**config.mk**
```make
export PLATFORM = ihp-sg13g2
export DESIGN_NAME = gift_effect_scheduler
export DESIGN_NICKNAME = d
export VERILOG_FILES = /design/src/rtl/gift_effect_scheduler.sv
export SDC_FILE = /design/constraint.sdc
export NUM_CORES = 1
export LEC_CHECK = 0
export BUFFER_PORTS_ARGS = -buffer_cell sg13g2_buf_2
export CAP_MARGIN = 10
export CORE_MARGIN = 30
export CORE_UTILIZATION = 60
export DETAILED_ROUTE_END_ITERATION = 8
export GPL_TIMING_DRIVEN = 0
export PLACE_DENSITY = 0.84
export RECOVER_POWER = 25
export SYNTH_ARGS = -nofsm -noshare
export SYNTH_HDL_FRONTEND = slang
export SYNTH_SLANG_ARGS = --single-unit
```
**constraint.sdc**
```tcl
create_clock -name clock -period 2.1 [get_ports clock]
set_input_delay 0.315 -clock clock [delete_from_list [all_inputs] [get_ports clock]]
set_output_delay 0.315 -clock clock [all_outputs]
set_load 0.03 [all_outputs]
```
**src/rtl/gift_effect_scheduler.sv**
```systemverilog
// -----------------------------------------------------------------------------
// gift_effect_scheduler
//
// Applies power-up effects after the paddle catches a falling gift. One catch
// is taken at a time over a valid/ready handshake. Each effect class owns a
// frame-count timer. When the timer runs out, that effect returns to its default.
//
// Ports
//   clock        in   system clock
//   reset        in   asynchronous, active-high reset
//   frame_tick   in   one-cycle pulse per video frame
//   lost         in   ball lost; clears every effect (highest priority)
//   catch_valid  in   caught gift presented
//   catch_kind   in   [2:0] 0 INC,1 DEC,2 SPU,3 SPD,4 HID,5 SOT,6 DRP,7 MUL
//   catch_ready  out  scheduler can accept a catch
//   paddle_size  out  [1:0] paddle size level
//   speed_lvl    out  [1:0] ball speed level
//   hidden       out  ball invisible
//   shoot_en     out  paddle shooting enabled
//   sticky       out  ball sticks to paddle
//   multi_req    out  one-cycle request to spawn extra balls
//   active       out  [4:0] timer running: size, speed, hide, shoot, sticky
// -----------------------------------------------------------------------------
module gift_effect_scheduler #(
    parameter int         DURATION  = 600,
    parameter int         TMR_W     = 10,
    parameter logic [1:0] SIZE_DEF  = 2'd1,
    parameter logic [1:0] SPEED_DEF = 2'd1
) (
    input  logic       clock,
    input  logic       reset,
    input  logic       frame_tick,
    input  logic       lost,
    input  logic       catch_valid,
    input  logic [2:0] catch_kind,
    output logic       catch_ready,
    output logic [1:0] paddle_size,
    output logic [1:0] speed_lvl,
    output logic       hidden,
    output logic       shoot_en,
    output logic       sticky,
    output logic       multi_req,
    output logic [4:0] active
);

    typedef enum logic [1:0] {
        ST_IDLE  = 2'b00,
        ST_APPLY = 2'b01
    } state_t;

    typedef enum logic [2:0] {
        K_INC = 3'd0, K_DEC = 3'd1, K_SPU = 3'd2, K_SPD = 3'd3,
        K_HID = 3'd4, K_SOT = 3'd5, K_DRP = 3'd6, K_MUL = 3'd7
    } kind_t;

    localparam logic [TMR_W-1:0] LP_DUR = TMR_W'(DURATION);
    localparam logic [TMR_W-1:0] LP_ONE = TMR_W'(1);

    state_t                   r_state, w_next;
    kind_t                    r_kind;
    logic                     r_ready;
    logic [1:0]               r_size, r_speed;
    logic                     r_hidden, r_shoot, r_sticky, r_multi;
    logic [4:0][TMR_W-1:0]    r_tmr;
    logic [4:0][TMR_W-1:0]    w_tmr_nxt;
    logic [4:0]               r_active;
    logic [4:0]               w_reload;
    logic [4:0]               w_expire;
    logic                     w_accept;

    function automatic logic [1:0] lvl_up(input logic [1:0] v);
        return (v == 2'd3) ? v : v + 2'd1;
    endfunction

    function automatic logic [1:0] lvl_down(input logic [1:0] v);
        return (v == 2'd0) ? v : v - 2'd1;
    endfunction

    // A concurrent lost discards the catch, even though ready still reads 1.
    assign w_accept = catch_valid && (r_state == ST_IDLE) && !lost;

    // NOTE: every signal driven in always_comb gets a default first, so no path leaves it unassigned and no latch is inferred.
    always_comb begin
        w_next = r_state;
        case (r_state)
            ST_IDLE:  if (w_accept) w_next = ST_APPLY;
            ST_APPLY: w_next = ST_IDLE;
            default:  w_next = ST_IDLE;   // unreachable encoding recovers
        endcase
        if (lost) w_next = ST_IDLE;
    end

    // Each timer that the effect applied in APPLY reloads.
    always_comb begin
        w_reload = '0;
        if (r_state == ST_APPLY) begin
            case (r_kind)
                K_INC, K_DEC: w_reload[0] = 1'b1;
                K_SPU, K_SPD: w_reload[1] = 1'b1;
                K_HID:        w_reload[2] = 1'b1;
                K_SOT:        w_reload[3] = 1'b1;
                K_DRP:        w_reload[4] = 1'b1;
                default:      ;
            endcase
        end
    end

    // Next timer values. A reload wins over a coincident frame tick, and an
    // expiry only counts when the timer is not being reloaded.
    always_comb begin
        w_tmr_nxt = r_tmr;
        w_expire  = '0;
        for (int i = 0; i < 5; i++) begin
            if (lost) begin
                w_tmr_nxt[i] = '0;
            end else if (w_reload[i]) begin
                w_tmr_nxt[i] = LP_DUR;
            end else if (frame_tick && (r_tmr[i] != '0)) begin
                w_tmr_nxt[i] = r_tmr[i] - LP_ONE;
                w_expire[i]  = (r_tmr[i] == LP_ONE);
            end
        end
    end

    // NOTE: sequential state uses non-blocking assignments, so every register samples pre-edge values and the order of statements does not matter.
    always_ff @(posedge clock or posedge reset) begin
        if (reset) begin
            r_state <= ST_IDLE;
            r_kind  <= K_INC;
            r_ready <= 1'b1;
            r_multi <= 1'b0;
        end else begin
            r_state <= w_next;
            r_ready <= (w_next == ST_IDLE);
            if (w_accept) r_kind <= kind_t'(catch_kind);
            // Set on the accept edge, so the spawn request is high during the APPLY cycle only.
            r_multi <= w_accept && (kind_t'(catch_kind) == K_MUL);
        end
    end

    // NOTE: the timer array is a handful of registers, not a RAM, so it is reset with everything else.
    always_ff @(posedge clock or posedge reset) begin
        if (reset) begin
            r_tmr    <= '0;
            r_active <= '0;
            r_size   <= SIZE_DEF;
            r_speed  <= SPEED_DEF;
            r_hidden <= 1'b0;
            r_shoot  <= 1'b0;
            r_sticky <= 1'b0;
        end else begin
            r_tmr <= w_tmr_nxt;
            for (int i = 0; i < 5; i++) r_active[i] <= (w_tmr_nxt[i] != '0);

            if (lost)             r_size <= SIZE_DEF;
            else if (w_reload[0]) r_size <= (r_kind == K_INC) ? lvl_up(r_size) : lvl_down(r_size);
            else if (w_expire[0]) r_size <= SIZE_DEF;

            if (lost)             r_speed <= SPEED_DEF;
            else if (w_reload[1]) r_speed <= (r_kind == K_SPU) ? lvl_up(r_speed) : lvl_down(r_speed);
            else if (w_expire[1]) r_speed <= SPEED_DEF;

            if (lost)             r_hidden <= 1'b0;
            else if (w_reload[2]) r_hidden <= 1'b1;
            else if (w_expire[2]) r_hidden <= 1'b0;

            if (lost)             r_shoot <= 1'b0;
            else if (w_reload[3]) r_shoot <= 1'b1;
            else if (w_expire[3]) r_shoot <= 1'b0;

            if (lost)             r_sticky <= 1'b0;
            else if (w_reload[4]) r_sticky <= 1'b1;
            else if (w_expire[4]) r_sticky <= 1'b0;
        end
    end

    assign catch_ready = r_ready;
    assign paddle_size = r_size;
    assign speed_lvl   = r_speed;
    assign hidden      = r_hidden;
    assign shoot_en    = r_shoot;
    assign sticky      = r_sticky;
    assign multi_req   = r_multi;
    assign active      = r_active;

endmodule

```
# Yosys cells after proc, flatten, opt, wreduce, memory -nomap -nowiden
# Index checks and enable logic that the tools add are counted.
# classes
n_addsub	9
n_eq_ne	19
muxes	60
n_reduce_logical	33
# ops
op	n
10-bit 2-to-1 mux	15
10-bit nonzero test	10
10-bit by 1-bit equality test with 1-bit output, second input constant	5
10-bit by 1-bit subtractor with 10-bit output, second input constant	5
2-bit 2-to-1 mux	15
1-bit 2-to-1 mux	29
4-bit != test, second input constant	4
3-bit nonzero test	5
3-bit equality test, second input constant	4
1-bit logical AND	8
2-bit logical NOT	4
3-bit by 2-bit equality test with 1-bit output, second input constant	2
3-bit AND reduction	2
5-bit 2-to-1 mux	1
2-bit by 1-bit adder with 2-bit output, second input constant	2
2-bit equality test, second input constant	2
2-bit OR reduction	2
2-bit by 1-bit subtractor with 2-bit output, second input constant	2
3-bit by 1-bit equality test with 1-bit output, second input constant	1
3-bit logical NOT	1
2-bit by 1-bit equality test with 1-bit output, second input constant	1
1-bit logical NOT	1
# word_totals
reg_bits	69
output_inout_bits	14

# Logic depth before layout (Yosys ltp)
# Gate-level depths: netlist of run 1.
# logic_depth
ltp_word	9
ltp_mapped	7
depth_no_buf	6

# Worst setup path before layout of run 1
# Ideal clock, no wire load.
# synth_path
path_kind	in2reg
from	input port frame_tick
to	register r_active[3] (netlist: active[3])
setup_ns	0.124
arrival_ns	1.149
path_slack_ns	0.827
path_stages	7
path_buffers	1
cell_sequence	buf_4 > nand2b_2 > nor4_2 > a21o_2 > and4_1 > a21oi_1 > or4_1
# synth_via
elab_chain_len	5
# synth_rtl
item	line_no	rtl
start: declaration	32	input logic frame_tick,
1-bit logical AND	118	end else if (frame_tick && (r_tmr[i] != '0)) begin
10-bit 2-to-1 mux	118	
10-bit 2-to-1 mux	116	end else if (w_reload[i]) begin
10-bit 2-to-1 mux	114	if (lost) begin
10-bit nonzero test	153	for (int i = 0; i < 5; i++) r_active[i] <= (w_tmr_nxt[i] != '0);
end signal: assignment	145	r_active <= '0;
end: declaration	66	logic [4:0] r_active;
# Every way passes these cells.
# A chain may end at the register's enable or synchronous reset.

# Worst setup path in the final report of run 1
# layout_path
from	register r_tmr[35] (netlist name)
to	register r_active[3] (netlist: active[3])
# layout_via
elab_chain_len	6
elab_cells_between_ends	7
classes_between	1 x add/sub; 3 x mux; 3 x reduce/logical
# layout_rtl
item	line_no	rtl
start: declaration	64	logic [4:0][TMR_W-1:0] r_tmr;
start signal: assignment	152	r_tmr <= w_tmr_nxt;
parallel branches: the longest is 2 deep, another holds 10-bit by 1-bit subtractor with 10-bit output	-	
10-bit 2-to-1 mux (*)	118	
10-bit 2-to-1 mux (*)	116	
10-bit 2-to-1 mux (*)	114	
10-bit nonzero test (*)	153	
# Every way passes the cells marked *.

==> metrics.yaml, run 1 <==
status: "complete, but fails checks"
violations: "max-fanout violations"
instances_no_fill: 464
taps: 0
antenna_cells: 0
rsz0062_at_grt: "false"
routed_wl_microns: 11650
tns_ns: 0
yosysSeqAreaShare_pct: 52.19
dp.cells: 435
syn-instance-count: 397
drt_iter0_markers: 207
grt_pass1_wl_microns: 18990
period_needed_ns: 1.371
hold_path_class: "primary input to register"
gr-usage-all-layers_pct: 6.228
dr.pass1.iters: 4
finalWeightedCongestion: 0.4886
slew_headroom_pct: 82.55
ctsHoldBuffers: 0
drive_gt1_share_pct: 10.13
synth.most_common_cell: "dfrbpq_1"
worst_pin_slew_ns: 0.4376
clock_latency_ns: 0.33
max_freq_mhz: 729.3
path_depth: 6
areaGrowthSynthToFinish_pct: 12.02
finalInstanceArea_sq_mm: 0.007151
slowest_delay_ns: 0.24
chipHeight_microns: 163.1
cp_top_family: "simple AND/OR/NAND/NOR gates"
syn_area_per_cell_sq_um: 16.08
synth_commonest_cells: "68 x dfrbpq_1, 49 x a21oi_1, 44 x nor2_1, 34 x nand2_1, 31 x o21ai_1"
fin_worst_skew_ns: 0.005552
drv_fanout: 1
cap_violations: 0
synth_top_area_share_pct: 52.19
power_density_mw_per_mm2: 648.2
clock-sinks: 68
final_core_util_pct: 68.21
drc: 0
ctsRootBufferMaster: "buf_4"
pin_count: 22
cp.arrival_ns: 1.58
crit_top_cell: "or4_1"
start_util_pct: 60.89
finalCritPeriodShare_pct: 65.29
die_w_microns: 163.1
ant_nets: 0
antenna_found_initial: 0
cts-resized-gates: 0
synth_ff_type: "dfrbpq_1"
startpoint_type: "register"
irDropWorstVdd_uv: 6427
gr-total-overflow: 0
cts_max_path_buffers: 2
path_clk_slew_ns: 0.03
port-buffer-count: 19
cp_cell_sequence: "or4_1 -> nor4_2 -> a21o_2 -> and4_1 -> a21oi_1 -> or4_1"
worstPathMaxFanout: 5
cp_slowest_cell: "or4_1"
power_mw: 4.635
grt_pass1_vias: 3101
hold_depth: 2
crit_required_ns: 2.31
placed_area_sq_mm: 0.006693
yosysUniqueCellTypes: 33
setup_viol: 0
cts_tree: "done"
wl_per_cell_microns: 25.11
core_sq_mm: 0.01048
p_leak_nw: 245.3
crit_buf_inv: 0
yosysTopAreaCell: "dfrbpq_1"
nNetsFinal: 462
grt_max_degree: 17
finalHoldViolations: 0
htree_num_levels: 4
cts_setup_buffers: 0
place_hpwl_microns: 8697
rr_worst_depth: 6
rows: 27
ys_warn_count: 1
ys_ff_latch: 68
endpoint_kind: "register"
dieArea_sq_mm: 0.02661
maxSlewViolCount: 0
path_class: "register to register"
yosys-top-cells-area: "dfrbpq_1 52%, a21oi_1 7.0%, nor2_1 5.0%"
numCtsBuffers: 17
synth_fp_nets: 405
vias: 3105
syn_area_sq_mm: 0.006383
vias_per_cell: 6.692
-- cell usage in the layout (no fill, tap or decap), drive strengths merged --
cell and n:
dfrbpq 68, buf 63, a21oi 50, nor2 44, nand2 34, inv 32
o21ai 31, nor3 20, nand2b 18, nor2b 16, nand3 14, nor4 13
or2 8, or3 7, and2 7, or4 7, mux2 5, xnor2 5
a21o 5, nand4 4, a22oi 4, xor2 3, and4 3, nand3b 2
and3 1
-- kinds of logic after synthesis --
kind of cell | share of synthesized area (%)
AND/OR/NAND/NOR | 28.40
flip-flops | 52.19
AO/OA/AOI/OAI | 13.30
XOR/XNOR | 1.819
buffers and inverters | 2.871
multiplexers | 1.421
-- power by group --
group	switching, mW	internal (mW)	total (mW)
registers	0.170	2.19	2.36
clock network	0.355	0.590	0.945
logic	0.761	0.571	1.33
-- worst paths after layout --
path                               start     endpoint  slack, ns
min reg2reg                       sticky       sticky       0.31
max in group asynchronous          reset  catch_ready       1.30
max reg2reg                    r_tmr[35]    active[3]       0.73
min                        catch_kind[0]    multi_req       0.16
min in group asynchronous          reset     r_tmr[3]       0.43
max                            r_tmr[35]    active[3]       0.73
-- per-layer routing --
layer   wire (microns)  share of wire, %  vias to the layer above  global-route usage (%)
Metal2            6238                54                     1431                   15.85
Metal4             469               4.0                        8                       0
Metal3            4877                42                       98                   9.740
Metal5              66              0.57                        -                       0
Metal1               -                 -                     1568                       -
-- through the flow --
step / hold slack, ns / worst slack (ns)
floorplan: 0.2887 / 0.3895
global placement: 0.2989 / -0.08307
detailed placement: 0.3009 / 0.4544
CTS: 0.1400 / 0.7315
global route: 0.1290 / 0.6607
finish: 0.1623 / 0.7289
-- layout make-up --
class                           instances  area [sq um]
Timing Repair Buffer                   38         310.3
Multi-Input combinational cell        301          2869
Buffer                                  8         74.39
Fill cell                             514          3333
Clock inverter                         12         65.32
Sequential cell                        68          3331
Inverter                               20         108.9
Clock buffer                           17         391.9
-- state kept, by name (all words and copies together) (netlist names) --
| signal | count |
|---|---|
| r_tmr | 50 |
| active | 5 |
| shoot_en | 1 |
| r_kind | 3 |
| speed_lvl | 2 |
| catch_ready | 1 |
| paddle_size | 2 |
| multi_req | 1 |
| r_state | 1 |
| hidden | 1 |
| sticky | 1 |
(Power assumes the default switching activity.)
==> inputs of run 2 (changes only) <==
ABC_AREA = 1   (was not set)
CORE_UTILIZATION = 55   (was 60)
PLACE_DENSITY = 0.8   (was 0.84)
clock period = 1.24 ns   (was 2.1 ns; I/O delays follow)
==> run 2 against run 1 <==
Compared with the run above: the run ends with max-fanout violations, negative setup slack unresolved; sequential power is 77% higher; critical path depth is 6 higher; area after synthesis is 10% higher; die area is 13% higher; global-route usage is 0.62 points lower; critical endpoint unchanged; largest power group unchanged; total power is 110% higher; register-to-register slack worse by 0.74 ns; clock-buffer cell count stayed put; clock power is 74% higher; first-iteration DRC count is 0.48% lower; sequential share of layout area is 5.9 points lower.
==> metrics.yaml, run 2 <==
final_core_util_pct: 66.41  # was 68.21%
fin_worst_skew_ns: 0.004571  # was 0.005552 ns
maxSlewViolCount: 0  # unchanged
clock_latency_ns: 0.33  # about the same
ys_ff_latch: 68  # unchanged
path_class: "register to register"  # unchanged
cp_slowest_cell: "dfrbpq_2"  # was or4_1
endpoint_kind: "register"  # unchanged
yosysTopAreaCell: "dfrbpq_1"  # unchanged
regToRegSetupSlack_ns: -0.01  # was 0.73 ns
place_hpwl_microns: 9189  # was 8697 microns
start_util_pct: 56.89  # was 60.89%
synth.most_common_cell: "nand2_1"  # was dfrbpq_1
syn_area_sq_mm: 0.007034  # was 0.006383 sq mm
drt_iter0_markers: 206  # was 207
worst_pin_slew_ns: 0.2566  # was 0.4376 ns
worstPathMaxFanout: 8  # was 5
startpoint_type: "register"  # unchanged
setup_viol: 1  # was 0
gr-usage-all-layers_pct: 5.604  # was 6.228%
grt_pass1_wl_microns: 19740  # was 18990 microns
yosysUniqueCellTypes: 30  # was 33
die_w_microns: 173.1  # was 163.1 microns
hold_path_class: "primary input to register"  # unchanged
drc: 0  # unchanged
max_freq_mhz: 797.6  # was 729.3 MHz
vias_per_cell: 5.777  # was 6.692
fillers: 636  # was 514
synth_top_area_share_pct: 47.36  # was 52.19%
largest_register_ffs: 50  # unchanged
status: "complete, but fails checks"  # unchanged
wl_per_cell_microns: 20.93  # was 25.11 microns
rows: 29  # was 27
cp_cell_sequence: "nor2_2 -> nand2b_1 -> nor2_2 -> nand3_1 -> buf_4 -> buf_8 -> nand3_1 -> a21oi_1 -> nor2_2 -> nand2_2 -> nor2_2 -> nand2_2"  # was or4_1 -> nor4_2 -> a21o_2 -> and4_1 -> a21oi_1 -> or4_1
violations: "max-fanout violations, negative setup slack"  # was max-fanout violations
grt_max_degree: 17  # unchanged
drive_gt1_share_pct: 26.90  # was 10.13%
antenna_cells: 0  # unchanged
p_leak_nw: 307.0  # was 245.3 nW
core_sq_mm: 0.01237  # was 0.01048 sq mm
yosysSeqAreaShare_pct: 47.36  # was 52.19%
multiInputGateArea_sq_mm: 0.003199  # was 0.002869 sq mm
ys_warn_count: 1  # unchanged
final_cell_mix: "103 x nand2_1, 89 x inv_1, 61 x dfrbpq_1, 48 x buf_1, 42 x nor2_2"  # was 68 x dfrbpq_1, 49 x a21oi_1, 44 x nor2_1, 34 x nand2_1, 32 x inv_1
setup_ws_ns: -0.01378  # was 0.7289 ns
path_clk_slew_ns: 0.03  # about the same
whs_ns: 0.04337  # was 0.1623 ns
numCtsBuffers: 17  # unchanged
syn_area_per_cell_sq_um: 13.90  # was 16.08 sq um
ant_nets: 0  # unchanged
chipHeight_microns: 173.1  # was 163.1 microns
routed_wl_microns: 12690  # was 11650 microns
crit_required_ns: 1.46  # was 2.31 ns
syn-instance-count: 506  # was 397
synth_ff_type: "dfrbpq_1"  # unchanged
areaGrowthSynthToFinish_pct: 16.74  # was 12.02%
irDropWorstVdd_uv: 11170  # was 6427 uV
period_needed_ns: 1.254  # was 1.371 ns
dieArea_sq_mm: 0.02996  # was 0.02661 sq mm
dr.pass1.iters: 4  # unchanged
rsz0062_at_grt: "true"  # was false
cp.arrival_ns: 1.48  # was 1.58 ns
yosys-top-cells-area: "dfrbpq_1 47%, nand2_1 12%, inv_1 6.1%"  # was dfrbpq_1 52%, a21oi_1 7.0%, nor2_1 5.0%
synth_fp_nets: 514  # was 405
finalHoldViolations: 0  # unchanged
nNetsFinal: 604  # was 462
cap_violations: 0  # unchanged
clock-sinks: 68  # unchanged
power_density_mw_per_mm2: 1187  # was 648.2 mW/mm^2
vias: 3501  # was 3105
synth_commonest_cells: "115 x nand2_1, 79 x inv_1, 68 x dfrbpq_1, 38 x nand3_1, 37 x nor2_1"  # was 68 x dfrbpq_1, 49 x a21oi_1, 44 x nor2_1, 34 x nand2_1, 31 x o21ai_1
htree_num_levels: 4  # unchanged
slowest_delay_ns: 0.19  # was 0.24 ns
ctsRootBufferMaster: "buf_4"  # unchanged
cts_max_path_buffers: 2  # unchanged
top_register: "r_tmr"  # unchanged
drv_fanout: 1  # unchanged
gr-total-overflow: 0  # unchanged
register_area_sq_mm: 0.003344  # was 0.003331 sq mm
taps: 0  # unchanged
pin_count: 22  # unchanged
final_common_cell: "nand2_1"  # was dfrbpq_1
cts_tree: "done"  # unchanged
finalWeightedCongestion: 0.4797  # was 0.4886
antenna_found_initial: 0  # unchanged
finalCritPeriodShare_pct: 101.1  # was 65.29%
grt_pass1_vias: 3342  # was 3101
port-buffer-count: 19  # unchanged
crit_top_cell: "nor2_2"  # was or4_1
slew_headroom_pct: 89.77  # was 82.55%
run 2: timing repair:
item	4_1_cts	5_1_grt
endpoints found under the setup margin	4	9
hold buffers	0	0
resized for setup	8	38
pin swaps	1	23
hold endpoints to repair	0	0
setup buffers	2	32
run 2: per-layer routing:
| metal | global-route usage [%] | wire (microns) |
|---|---|---|
| Metal5 | 0 | 0 |
| Metal4 | 0.01455 | 568 |
| Metal3 | 8.561 | 5150 |
| Metal2 | 14.49 | 6967 |
run 2: area by class of cell:
type | count | share of cell area [%]
plain buffers | 9 | 1.215
clock buffers | 17 | 4.772
clock inverters | 12 | 0.7954
inverters | 90 | 6.430
multi-input cells | 339 | 38.95
flip-flops and latches | 68 | 40.72
repair buffers | 71 | 7.114
run 2: worst paths after layout:
kind                          startpoint              to  depth (start not counted)
max                            r_tmr[35]       active[3]                         12
min                        catch_kind[2]       r_kind[2]                          3
max reg2reg                    r_tmr[35]       active[3]                         12
min reg2reg                     shoot_en        shoot_en                          2
max in group asynchronous          reset  paddle_size[1]                          5
min in group asynchronous          reset       r_tmr[15]                          4
run 2: power by group:
group / internal, mW / total (mW) / switching, mW
sequential: 3.89 / 4.17 / 0.288
clock: 1.00 / 1.64 / 0.642
combinational: 1.61 / 3.93 / 2.33
total: 6.49 / 9.75 / 3.26
run 2: kinds of logic after synthesis:
logic type	count (synthesis)	synth area share, %
simple gates	293	36.86
buf+inv	99	8.873
xor+xnor	4	0.8254
compound gates	42	6.087
flops	68	47.36
run 2: critical path, delay by kind of cell (launching register included):
family / cells / cell delay, ns
AOI/OAI and AO/OA: 1 / 0.10
buffers and inverters: 2 / 0.18
and+or+nand+nor: 9 / 0.65
DFF: 1 / 0.19
run 2: through the flow:
step	TNS [ns]	power [mW]	worst slack, ns	instance area [sq um]	std cells
2_1_floorplan	0	6.744	0.1877	7036	506
3_3_place_gp	-2.421	7.272	-0.05168	7209	525
3_5_place_dp	-0.9657	7.424	-0.1550	7339	543
4_1_cts	-0.02799	9.172	-0.02799	7831	574
5_1_grt	-0.2762	10.31	-0.09151	8212	606
6_report	-0.01378	9.751	-0.01378	8212	606
==> inputs of run 3 (changes only) <==
BUFFER_PORTS_ARGS = not set   (was -buffer_cell sg13g2_buf_2)
CORE_UTILIZATION = 57   (was 55)
DONT_BUFFER_PORTS = 1   (was not set)
PLACE_DENSITY = 0.88   (was 0.8)
==> run 3 against run 2 <==
Compared with the run above: the flow finishes with violations (max-fanout violations); non-clock buffer count decreased by 17; routed wire length increased by 3.9%; critical path depth increased by 3; clock skew decreased by 0.00079 ns; worst hold slack improved by 0.049 ns; clock-buffer cell count unchanged; global-route usage increased by 0.44 points; via count increased by 2.8%; core utilization increased by 0.23 points; final cell count decreased by 2.8%; final area decreased by 1.8%; sequential power increased by 2%.
==> metrics.yaml, run 3 (synthesis gave the netlist of run 2 again) <==
violations: "max-fanout violations"  # was max-fanout violations, negative setup slack
ctsRootBufferMaster: "buf_4"  # unchanged
place_hpwl_microns: 9411  # was 9189 microns
period_needed_ns: 1.239  # was 1.254 ns
clock_latency_ns: 0.34  # was 0.33 ns
grt_pass1_wl_microns: 19930  # was 19740 microns
finalHoldViolations: 0  # unchanged
r2r-start: "r_tmr[14]"  # was r_tmr[35]
slew_headroom_pct: 89.82  # was 89.77%
antenna_found_initial: 0  # unchanged
irDropWorstVdd_uv: 14190  # was 11170 uV
place_ws_ns: -0.1592  # was -0.1550 ns
top_register: "r_tmr"  # unchanged
holdCritStartpoint: "frame_tick"  # was catch_kind[2]
register_area_sq_mm: 0.003357  # was 0.003344 sq mm
wl_per_cell_microns: 22.37  # was 20.93 microns
htree_num_levels: 4  # unchanged
numCtsBuffers: 17  # unchanged
crit_start: "r_tmr[14]"  # was r_tmr[35]
largest_register_ffs: 50  # unchanged
final_core_util_pct: 66.64  # was 66.41%
gr-total-overflow: 0  # unchanged
crit_required_ns: 1.46  # about the same
slowest_delay_ns: 0.20  # was 0.19 ns
clock-sinks: 68  # unchanged
cts_max_path_buffers: 2  # unchanged
nNetsFinal: 587  # was 604
fin_worst_skew_ns: 0.003784  # was 0.004571 ns
placed_area_sq_mm: 0.007167  # was 0.007339 sq mm
finalCritPeriodShare_pct: 99.89  # was 101.1%
drive_gt1_share_pct: 24.28  # was 26.90%
grt_pass1_vias: 3263  # was 3342
grt_max_degree: 17  # unchanged
chipHeight_microns: 171.1  # was 173.1 microns
start_util_pct: 58.13  # was 56.89%
routed_wl_microns: 13180  # was 12690 microns
core_sq_mm: 0.01210  # was 0.01237 sq mm
max_freq_mhz: 807.3  # was 797.6 MHz
gr-usage-all-layers_pct: 6.039  # was 5.604%
p_leak_nw: 304.5  # was 307.0 nW
power_density_mw_per_mm2: 1200  # was 1187 mW/mm^2
rows: 29  # unchanged
vias: 3599  # was 3501
cp_cell_sequence: "nor2_2 -> nand2_2 -> nor2_2 -> nand2_2 -> nand2_2 -> inv_4 -> buf_4 -> nand2_1 -> nor2b_1 -> nor2_2 -> nand2_2 -> nand2_2 -> nand2_2 -> nor2_2 -> nand2_1"  # was nor2_2 -> nand2b_1 -> nor2_2 -> nand3_1 -> buf_4 -> buf_8 -> nand3_1 -> a21oi_1 -> nor2_2 -> nand2_2 -> nor2_2 -> nand2_2
drt_iter0_markers: 285  # was 206
die_w_microns: 171.1  # was 173.1 microns
final_common_cell: "nand2_1"  # unchanged
cap_violations: 0  # unchanged
drc: 0  # unchanged
crit_top_cell: "nand2_2"  # was nor2_2
endpoint_kind: "register"  # unchanged
maxSlewViolCount: 0  # unchanged
tns_ns: 0  # was -0.01378 ns
final_cell_mix: "106 x nand2_1, 89 x inv_1, 54 x dfrbpq_1, 48 x buf_1, 38 x nand3_1"  # was 103 x nand2_1, 89 x inv_1, 61 x dfrbpq_1, 48 x buf_1, 42 x nor2_2
areaGrowthSynthToFinish_pct: 14.65  # was 16.74%
cp_slowest_cell: "dfrbpq_2"  # unchanged
hold_path_class: "primary input to register"  # unchanged
startpoint_type: "register"  # unchanged
finalInstanceArea_sq_mm: 0.008065  # was 0.008212 sq mm
cts_tree: "done"  # unchanged
finalWeightedCongestion: 0.4830  # was 0.4797
ant_nets: 0  # unchanged
setup_ws_ns: 0.001332  # was -0.01378 ns
worst_pin_slew_ns: 0.2552  # was 0.2566 ns
dieArea_sq_mm: 0.02927  # was 0.02996 sq mm
path_clk_slew_ns: 0.03  # about the same
pin_count: 22  # unchanged
fillers: 590  # was 636
path_class: "register to register"  # unchanged
drv_fanout: 1  # unchanged
vias_per_cell: 6.110  # was 5.777
status: "complete, but fails checks"  # unchanged
multiInputGateArea_sq_mm: 0.003177  # was 0.003199 sq mm
antenna_cells: 0  # unchanged
cp.arrival_ns: 1.46  # was 1.48 ns
port-buffer-count: 0  # was 19
setup_viol: 0  # was 1
worstPathMaxFanout: 8  # unchanged
dr.pass1.iters: 5  # was 4
taps: 0  # unchanged
rsz0062_at_grt: "true"  # unchanged
run 3: cell count changes in the layout (fill, tap and decap cells not counted), moves of 6 or more:
| cell | before | now |
|---|---|---|
| dfrbpq_2 | 7 | 14 |
| nor2_1 | 21 | 27 |
| buf_2 | 27 | 8 |
| nor2_2 | 42 | 36 |
| dfrbpq_1 | 61 | 54 |
run 3: through the flow:
stage	hold slack [ns]	power (mW)	std cells
floorplan	0.2755	6.744	506
global placement	0.2913	7.187	506
detailed placement	0.3009	7.381	524
CTS	0.08286	9.113	559
global route	0.08082	10.24	589
finish	0.09275	9.681	589
run 3: what timing repair did:
action | 4_1_cts | 5_1_grt
resized for setup | 6 | 40
endpoints found under the hold margin | 4 | 0
endpoints found under the setup margin | 2 | 9
pin swaps | 3 | 26
hold buffers | 3 | 0
setup buffers | 3 | 30
run 3: power breakdown:
group          internal [mW]  switching, mW
Clock                   1.00          0.626
Sequential              3.90          0.371
Combinational           1.54           2.24
run 3: final timing paths:
kind / to / slack, ns / depth (start not counted)
setup / recovery: active[1] / 0.001 / 15
hold / removal: r_tmr[0] / 0.09 / 4
setup reg to reg: active[1] / 0.001 / 15
hold reg to reg: speed_lvl[0] / 0.31 / 2
max in group asynchronous: r_tmr[3] / 0.49 / 4
min in group asynchronous: r_tmr[31] / 0.20 / 2
run 3: per-layer routing:
layer	vias up	routed length, microns	GRT usage (%)
Metal5	-	45	0
Metal4	8	811	0.04630
Metal3	178	5289	9.061
Metal2	1604	7031	15.80
Metal1	1809	-	-
run 3: layout make-up:
class / instances / share of cell area (%)
flip-flops and latches: 68 / 41.62
multi-input cells: 339 / 39.39
inverters: 90 / 6.547
repair buffers: 54 / 5.534
clock buffers: 17 / 4.859
plain buffers: 9 / 1.237
clock inverters: 12 / 0.8099
run 3: critical path, delay by kind of cell (launching register included):
kind | cells | cell delay [ns]
buffers and inverters | 2 | 0.11
flip-flops | 1 | 0.20
AND/OR/NAND/NOR | 13 | 0.81
